$ cat src/rtl/avoid_ctrl.sv
// Obstacle-avoidance controller: manual drive pass-through plus an autonomous
// stop/back/turn/check sequence driven by a debounced obstacle flag.
module avoid_ctrl #(
  parameter int TICK_DIV  = 100000,
  parameter int DEB_MS    = 20,
  parameter int STOP_MS   = 100,
  parameter int BACK_MS   = 400,
  parameter int TURN_MS   = 300,
  parameter int MAX_TURNS = 8
) (
  input  logic       CLK,
  input  logic       RST_N,
  input  logic       BLK,
  input  logic       AUTO_EN,
  input  logic [2:0] CMD,
  output logic [3:0] MOTOR,
  output logic [2:0] STATE_O,
  output logic       BLK_DEB
);

  localparam int CW   = (TICK_DIV > 1) ? $clog2(TICK_DIV) : 1;
  localparam int DW   = $clog2(DEB_MS + 1);
  localparam int TMAX = (BACK_MS > TURN_MS) ? ((BACK_MS > STOP_MS) ? BACK_MS : STOP_MS)
                                            : ((TURN_MS > STOP_MS) ? TURN_MS : STOP_MS);
  localparam int TW   = $clog2(TMAX + 1);
  localparam int NW   = $clog2(MAX_TURNS + 1);

  localparam logic [3:0] M_STOP  = 4'b0000;
  localparam logic [3:0] M_FWD   = 4'b1010;
  localparam logic [3:0] M_BACK  = 4'b0101;
  localparam logic [3:0] M_LEFT  = 4'b0110;
  localparam logic [3:0] M_RIGHT = 4'b1001;

  typedef enum logic [2:0] {
    S_MANUAL = 3'd0,
    S_FWD    = 3'd1,
    S_STOP   = 3'd2,
    S_BACK   = 3'd3,
    S_TURN   = 3'd4,
    S_CHECK  = 3'd5,
    S_HALT   = 3'd6
  } state_t;

  state_t        state_q, state_d;
  logic          blk_s1_q, blk_s2_q;
  logic [CW-1:0] tick_cnt_q;
  logic          tick;
  logic [DW-1:0] deb_cnt_q;
  logic          blk_deb_q;
  logic [TW-1:0] timer_q, timer_d;
  logic [TW-1:0] dwell_last;
  logic          phase_done;
  logic [NW-1:0] turns_q, turns_d;
  logic [3:0]    motor_q, motor_d;

  assign tick = (tick_cnt_q == CW'(TICK_DIV - 1));

  // Synchronizer, tick divider and debouncer; the debouncer only samples on ticks.
  always_ff @(posedge CLK or negedge RST_N) begin
    if (!RST_N) begin
      blk_s1_q   <= 1'b0;
      blk_s2_q   <= 1'b0;
      tick_cnt_q <= '0;
      deb_cnt_q  <= '0;
      blk_deb_q  <= 1'b0;
    end else begin
      blk_s1_q   <= BLK;
      blk_s2_q   <= blk_s1_q;
      tick_cnt_q <= tick ? '0 : tick_cnt_q + CW'(1);
      if (tick) begin
        if (blk_s2_q != blk_deb_q) begin
          if (deb_cnt_q == DW'(DEB_MS - 1)) begin
            blk_deb_q <= ~blk_deb_q;
            deb_cnt_q <= '0;
          end else begin
            deb_cnt_q <= deb_cnt_q + DW'(1);
          end
        end else begin
          deb_cnt_q <= '0;
        end
      end
    end
  end

  always_ff @(posedge CLK or negedge RST_N) begin
    if (!RST_N) begin
      state_q <= S_MANUAL;
      timer_q <= '0;
      turns_q <= '0;
      motor_q <= M_STOP;
    end else begin
      state_q <= state_d;
      timer_q <= timer_d;
      turns_q <= turns_d;
      motor_q <= motor_d;
    end
  end

  always_comb begin
    dwell_last = '0;
    case (state_q)
      S_STOP, S_CHECK: dwell_last = TW'(STOP_MS - 1);
      S_BACK:          dwell_last = TW'(BACK_MS - 1);
      S_TURN:          dwell_last = TW'(TURN_MS - 1);
      default:         dwell_last = '0;
    endcase
  end

  assign phase_done = tick && (timer_q == dwell_last);

  always_comb begin
    state_d = state_q;
    turns_d = turns_q;
    if (!AUTO_EN) begin
      state_d = S_MANUAL;
      turns_d = '0;
    end else begin
      case (state_q)
        S_MANUAL: state_d = S_FWD;
        S_FWD:    if (blk_deb_q) state_d = S_STOP;
        S_STOP:   if (phase_done) state_d = S_BACK;
        S_BACK:   if (phase_done) state_d = S_TURN;
        S_TURN:   if (phase_done) state_d = S_CHECK;
        S_CHECK: begin
          if (phase_done) begin
            if (!blk_deb_q) begin
              state_d = S_FWD;
              turns_d = '0;
            end else begin
              turns_d = turns_q + NW'(1);
              state_d = (turns_q == NW'(MAX_TURNS - 1)) ? S_HALT : S_TURN;
            end
          end
        end
        S_HALT:   state_d = S_HALT;
        default:  state_d = S_MANUAL;
      endcase
    end
  end

  // Timer restarts on every state change so each timed state gets a full dwell.
  always_comb begin
    timer_d = timer_q;
    if (!AUTO_EN || (state_d != state_q)) begin
      timer_d = '0;
    end else if (tick) begin
      timer_d = timer_q + TW'(1);
    end
  end

  // Motor is decoded from the next state so it changes on the same edge as STATE_O.
  always_comb begin
    motor_d = M_STOP;
    case (state_d)
      S_MANUAL: begin
        case (CMD)
          3'b001:  motor_d = blk_deb_q ? M_STOP : M_FWD;
          3'b010:  motor_d = M_BACK;
          3'b011:  motor_d = M_LEFT;
          3'b100:  motor_d = M_RIGHT;
          default: motor_d = M_STOP;
        endcase
      end
      S_FWD:   motor_d = M_FWD;
      S_BACK:  motor_d = M_BACK;
      S_TURN:  motor_d = M_LEFT;
      default: motor_d = M_STOP;
    endcase
  end

  assign MOTOR   = motor_q;
  assign STATE_O = state_q;
  assign BLK_DEB = blk_deb_q;

endmodule
$ cat config.mk
export PLATFORM = ihp-sg13g2
export DESIGN_NAME = avoid_ctrl
export DESIGN_NICKNAME = d
export VERILOG_FILES = /design/src/rtl/avoid_ctrl.sv
export SDC_FILE = /design/constraint.sdc
export NUM_CORES = 1
export LEC_CHECK = 0
export BUFFER_PORTS_ARGS = -buffer_cell sg13g2_buf_2
export CORE_MARGIN = 20
export CORE_UTILIZATION = 50
export CTS_CLUSTER_SIZE = 5
export DETAILED_ROUTE_END_ITERATION = 8
export PLACE_DENSITY = 0.69
export REMOVE_ABC_BUFFERS = 1
export SLEW_MARGIN = 10
export SYNTH_ARGS = -nofsm -noshare
export SYNTH_HDL_FRONTEND = slang
export SYNTH_SLANG_ARGS = --single-unit
$ cat constraint.sdc
create_clock -name CLK -period 3.2 [get_ports CLK]
set_clock_uncertainty 0.05 [all_clocks]
set_input_delay 0.64 -clock CLK [delete_from_list [all_inputs] [get_ports CLK]]
set_output_delay 0.64 -clock CLK [all_outputs]
set_load 0.02 [all_outputs]
==> results.cfg, run 1 <==
[cts]
cts_resized = 0
numClockSinks = 45
path_clk_slew_ns = 0.05
htree_levels = 3
clockBufferDepth = 2
clk-insertion-delay-late_ns = 0.23
cts_tree = done
cts_buffers = 9
cts_root_buffer = buf_4
holdBufCountCts = 0
postCtsSetupBuffers = 0

[synthesis]
yosysWarnings = 1
netlist_area_mm2 = 0.00450
yosysSeqAreaShare_pct = 49.0
syn_avg_cell_area_um2 = 16.3
syn_inst = 276
yosys.area.top_type = dfrbpq_1
synthDistinctLibCells = 30
ys_ff_latch = 45
synth_area_leaders = dfrbpq_1 49%, nor2_1 5.6%, xor2_1 5.5%
yosysTopAreaCellShare_pct = 49.0

[worst_hold_path]
hp-start = blk_s1_q
hold_class = reg2reg

[die]
row_count = 24
die_w_um = 135
tap_cells = 0
core_area_mm2 = 0.00858
die_h_um = 135
ios = 15
start_util_pct = 52.5
die_area_mm2 = 0.0182

[sta]
fmax_mhz = 516
fin_crit_ns = 1.94
drv_fanout = 0
tightest_slew_ns = 0.421
hold_ws_ns = 0.164
setup_viol = 0
tns_ns = 0
post-route-period-util_pct = 60.6
slew_viol_final = 0
rsz0062_at_grt = no
slew_headroom_pct = 83.2
hold_viol_final = 0

[routing]
wire_per_inst_um = 22.1
drt_first_iter_violations = 116
vias = 1958
wl_metal2_um = 3630
routed_wirelength_um = 6860
first_pass_iters = 4
metal3WireLength_um = 3080
drtAntennaViolNets = 0
viasPerCell = 6.32
drcViolationCount = 0
routed-wl-metal4_um = 152

[setup_path]
cp.required_ns = 3.24
r2r_start = STATE_O[1]
worstPathMaxFanout = 8
critPathCaptureType = flip-flop
cpPeakStageDelay_ns = 0.37
crit_start = STATE_O[1]
path_cells = buf_1, nand3b_1, mux2_1, nand3b_1, nor4_1, a21oi_1, a221oi_1, xor2_1, a221oi_1
crit_type = reg2reg
crit_slowest_cell = a221oi_1
start_kind = flip-flop
critPathArrivalTime_ns = 1.98

[flow_run]
cap_viol_max_count = 0

[status]
outcome = finished clean

[power_and_ir_drop]
clockPowerShare_pct = 21.8
p_sw_mw = 0.170
power_density_mw_per_mm2 = 222
vdd.ir_drop.worst_mv = 2.23
power_switching_share_pct = 16.0
combPwrFrac_pct = 6.3
leakage_nw = 253
pwr-share-seq_pct = 71.9
p_int_mw = 0.894

[global_route]
grt_max_degree = 9
first_global_vias = 1922
track_usage_pct = 5.44
antenna_found_initial = 0
grt_pass1_wl_um = 11100
grt_overflow_total = 0

[placed_design]
io_buffer_count = 14
place_congestion = 0.468
dp_hpwl_um = 5100
placed_area_mm2 = 0.00465
place_inst = 298

[finish]
final_cells = 310
area_growth_pct = 6.61
layout-drive-gt1-share_pct = 8.39
final_core_util_pct = 55.9
final_common_cell = dfrbpq_1
layout_common_cells = 45 x dfrbpq_1, 35 x nor2_1, 27 x nand2_1
design_area_mm2 = 0.00480
nets = 316
antenna_cells = 0
## sequential cells by signal, indices dropped and copies added, names as in the netlist
name        flops
STATE_O         3
timer_q         9
BLK_DEB         1
deb_cnt_q       5
blk_s1_q        1
turns_q         4
blk_s2_q        1
MOTOR           4
tick_cnt_q     17
## worst paths after layout
check	to	slack (ns)	cells past startpoint
max in group asynchronous	blk_s1_q	1.80	4
worst min register to register	blk_s2_q	0.16	0
worst min-delay path	blk_s2_q	0.16	0
min in group asynchronous	turns_q[0]	0.61	1
worst max-delay path	MOTOR[2]	1.26	9
worst max register to register	MOTOR[2]	1.26	9
## through the flow
stage	worst slack [ns]	power, mW
after floorplan	1.39	0.813
after global placement	1.35	0.842
after detailed placement	1.29	0.843
after CTS	1.28	1.07
after global routing	1.11	1.10
final	1.26	1.06
## area by class of cell
type                    count  area (um^2)
fillers                   471         3780
repair buffers             30          243
clock inverters             3         16.3
multi-input cells         209         2130
inverters                  14         76.2
clock buffers               9          131
flip-flops and latches     45         2200
## power by group through the flow
stage	registers [mW]	clock network [mW]	logic (mW)
4_1_cts	0.765	0.239	0.0676
3_3_place_gp	0.775	0	0.0671
3_5_place_dp	0.776	0	0.0671
5_1_grt	0.765	0.261	0.0733
2_1_floorplan	0.784	0	0.0299
6_report	0.765	0.232	0.0673
## kinds of logic after synthesis
logic type / Yosys count / share of synthesized area (%)
muxes: 4 / 1.61
xor gates and xnor gates: 27 / 8.71
buffers and inverters: 22 / 3.75
DFF: 45 / 49.0
and+or+nand+nor: 134 / 26.6
AOI/OAI and AO/OA: 44 / 10.3
## Yosys cell counts
cell,n
a22oi_1,7
and2_1,6
nand2_1,27
nor3_1,6
buf_2,1
nand3_1,12
nor2b_1,6
a21o_1,4
inv_1,14
or2_1,4
nand3b_1,3
buf_1,5
nand4_1,9
nor4_1,3
nand2b_1,11
xor2_1,17
and4_1,6
xnor2_1,10
and3_1,1
dfrbpq_1,45
nor4_2,1
mux2_1,4
nor2_1,35
or3_1,2
buf_8,2
a221oi_1,7
and2_2,1
nor2b_2,1
a21oi_1,11
o21ai_1,15
## per-layer routing
layer,vias to the layer above,share of wire [%],global-route usage (%)
Metal5,-,0,0
Metal4,0,2.2,0
Metal3,36,45,8.73
Metal2,860,53,13.6
Metal1,1062,-,-
## worst max-delay path: cells and delay by family, from the launching register on
kind	cells	cell delay [ns]
XOR/XNOR	1	0.20
flip-flops	1	0.19
AND/OR/NAND/NOR	3	0.50
buffers and inverters	1	0.15
multiplexers	1	0.15
AO/OA/AOI/OAI	3	0.55
No activity file was read; power rests on OpenSTA's default activity.
==> inputs of run 2 (changes only) <==
- ABC_AREA: default -> 1
- clock period: 3.2 -> 1.8 ns (I/O delays scaled with it)
==> results.cfg, run 2 <==
[status]
outcome = finished clean

[setup_path]
crit_type = reg2reg
start_kind = flip-flop
cpPeakStageDelay_ns = 0.21
critPathArrivalTime_ns = 1.73
timing.rr.end = timer_q[7]
crit_path_frequent_cell = nand2_2
critPathCaptureType = flip-flop
reg2reg_depth = 15
reg2reg_slack_ns = 0.12
crit_slowest_cell = dfrbpq_1
cp_top_family = simple AND/OR/NAND/NOR gates
worstPathMaxFanout = 8
path_cells = inv_2, nand2_1, nor2_1, nand2_1, nor3_2, nand2_2, nor2_2, nand2_2, a21oi_2, nand3_1, nand2_2, xnor2_1, nand2_2, buf_8, nor2_1
crit_start = tick_cnt_q[6]
critPathBufInv = 2
r2r_start = tick_cnt_q[6]
cp.required_ns = 1.85

[synthesis]
syn_inst = 299
syn_avg_cell_area_um2 = 14.8
synth_area_leaders = dfrbpq_1 50%, nand2_1 9.2%, nor2_1 5.8%
synth_top_cells_by_count = 56 x nand2_1, 45 x dfrbpq_1, 40 x inv_1
synthFlopType = dfrbpq_1
ys_ff_latch = 45
yosysWarnings = 1
netlist_area_mm2 = 0.00442
yosysTopAreaCellShare_pct = 49.9
yosys.area.top_type = dfrbpq_1
yosysSeqAreaShare_pct = 49.9
synthDistinctLibCells = 25
yosysMostFrequentCell = nand2_1

[placed_design]
pre_cts_ws_ns = -0.00618
dp_hpwl_um = 5070
io_buffer_count = 14
place_congestion = 0.509

[worst_hold_path]
hp-start = blk_s1_q
holdPathEnd = blk_s2_q
hold_class = reg2reg
hold-path-cell-count = 0

[finish]
nFillCells = 481
multi_input_area_mm2 = 0.00201
final_common_cell = nand2_1
final_core_util_pct = 58.4
area_growth_pct = 12.3
antenna_cells = 0
layout-drive-gt1-share_pct = 17.8
reg_top3 = tick_cnt_q x17, timer_q x9, deb_cnt_q x5
layout_common_cells = 53 x nand2_1, 41 x dfrbpq_1, 40 x inv_1
seq_area_mm2 = 0.00221
nets = 359
largest_reg_flops = 17
regMostFlops = tick_cnt_q

[sta]
slew_headroom_pct = 89.8
slew_viol_final = 0
post-route-period-util_pct = 93.3
drv_fanout = 0
setup_viol = 0
fin_crit_ns = 1.68
fin_ws_ns = 0.121
tightest_slew_ns = 0.257
fmax_mhz = 596
hold_viol_final = 0
hold_ws_ns = 0.141

[die]
row_count = 24
start_util_pct = 52.0
ios = 15
die_w_um = 134
core_area_mm2 = 0.00849
tap_cells = 0
die_h_um = 134
die_area_mm2 = 0.0180

[global_route]
grt_pass1_wl_um = 11200
grt_max_degree = 9
antenna_found_initial = 0
track_usage_pct = 5.46
grt_overflow_total = 0
first_global_vias = 1961

[flow_run]
cap_viol_max_count = 0

[routing]
routed-wl-metal4_um = 125
drcViolationCount = 0
wl_metal2_um = 3710
routed_wirelength_um = 6640
first_pass_iters = 4
wire_per_inst_um = 18.8
viasPerCell = 5.43
drt_first_iter_violations = 124
metal3WireLength_um = 2810
drtAntennaViolNets = 0
vias = 1916

[cts]
cts_buffers = 9
numClockSinks = 45
clockBufferDepth = 2
path_clk_slew_ns = 0.05
cts_tree = done
htree_levels = 3
cts_root_buffer = buf_4
clk-insertion-delay-late_ns = 0.22

[power_and_ir_drop]
power_density_mw_per_mm2 = 364
leakage_nw = 238
vdd.ir_drop.worst_mv = 2.87
run 2: timing repair:
item                       CTS  global route
pin swaps                    0             6
setup endpoints to repair    6            14
gates resized for setup      1            17
hold buffers                 0             0
setup buffers                2             8
run 2: layout make-up:
type | count | share of cell area (%)
inverter | 41 | 4.72
timing repair buffer | 43 | 7.24
clock buffer | 9 | 2.63
multi-input combinational | 212 | 40.5
clock inverter | 3 | 0.329
sequential | 45 | 44.6
run 2: worst register-to-register path: stages, from the launching register on:
cell and delay, ns:
dfrbpq_1 0.21, inv_2 0.05, nand2_1 0.05, nor2_1 0.06, nand2_1 0.07, nor3_2 0.19
nand2_2 0.09, nor2_2 0.10, nand2_2 0.09, a21oi_2 0.07, nand3_1 0.13, nand2_2 0.06
xnor2_1 0.10, nand2_2 0.08, buf_8 0.10, nor2_1 0.05
run 2: cell families (layout without fill, tap and decap cells):
group           count (synthesis)  after routing  synth area share [%]
xor+xnor                       22             22                  7.23
flops                          45             45                  49.9
mux                             1              1                 0.411
buf+inv                        42             96                  5.34
compound gates                 22             22                  4.72
simple gates                  167            167                  32.4
run 2: how the worst max path moves through the flow:
| stage | end | slack (ns) | cells past startpoint |
|---|---|---|---|
| 6_report | timer_q[7] | 0.12 | 15 |
| 5_1_grt | tick_cnt_q[16] | -0.003 | 15 |
| 4_1_cts | timer_q[7] | 0.01 | 16 |
| 3_5_place_dp | timer_q[0] | -0.006 | 14 |
| 3_3_place_gp | timer_q[0] | 0.01 | 14 |
| 2_1_floorplan | timer_q[0] | 0.20 | 13 |
run 2: report_power, final:
part	internal, mW	switching, mW
Sequential	1.34	0.00216
Combinational	0.0190	0.0329
Clock	0.189	0.220
run 2: metrics by stage:
step                      total power [mW]  setup TNS (ns)  instance area, um^2  instances
final                                 1.81               0                 4960        353
after global routing                  1.86        -0.00277                 4960        353
after CTS                             1.82               0                 4840        345
after detailed placement              1.41        -0.00710                 4680        331
after global placement                1.41               0                 4680        331
after floorplan                       1.38               0                 4410        298
run 2: per-layer routing:
| layer | track usage, % | part of all wire [%] | up-vias |
|---|---|---|---|
| Metal5 | 0 | 0 | - |
| Metal2 | 14.0 | 56 | 801 |
| Metal3 | 8.49 | 42 | 24 |
| Metal4 | 0 | 1.9 | 0 |
| Metal1 | - | - | 1091 |
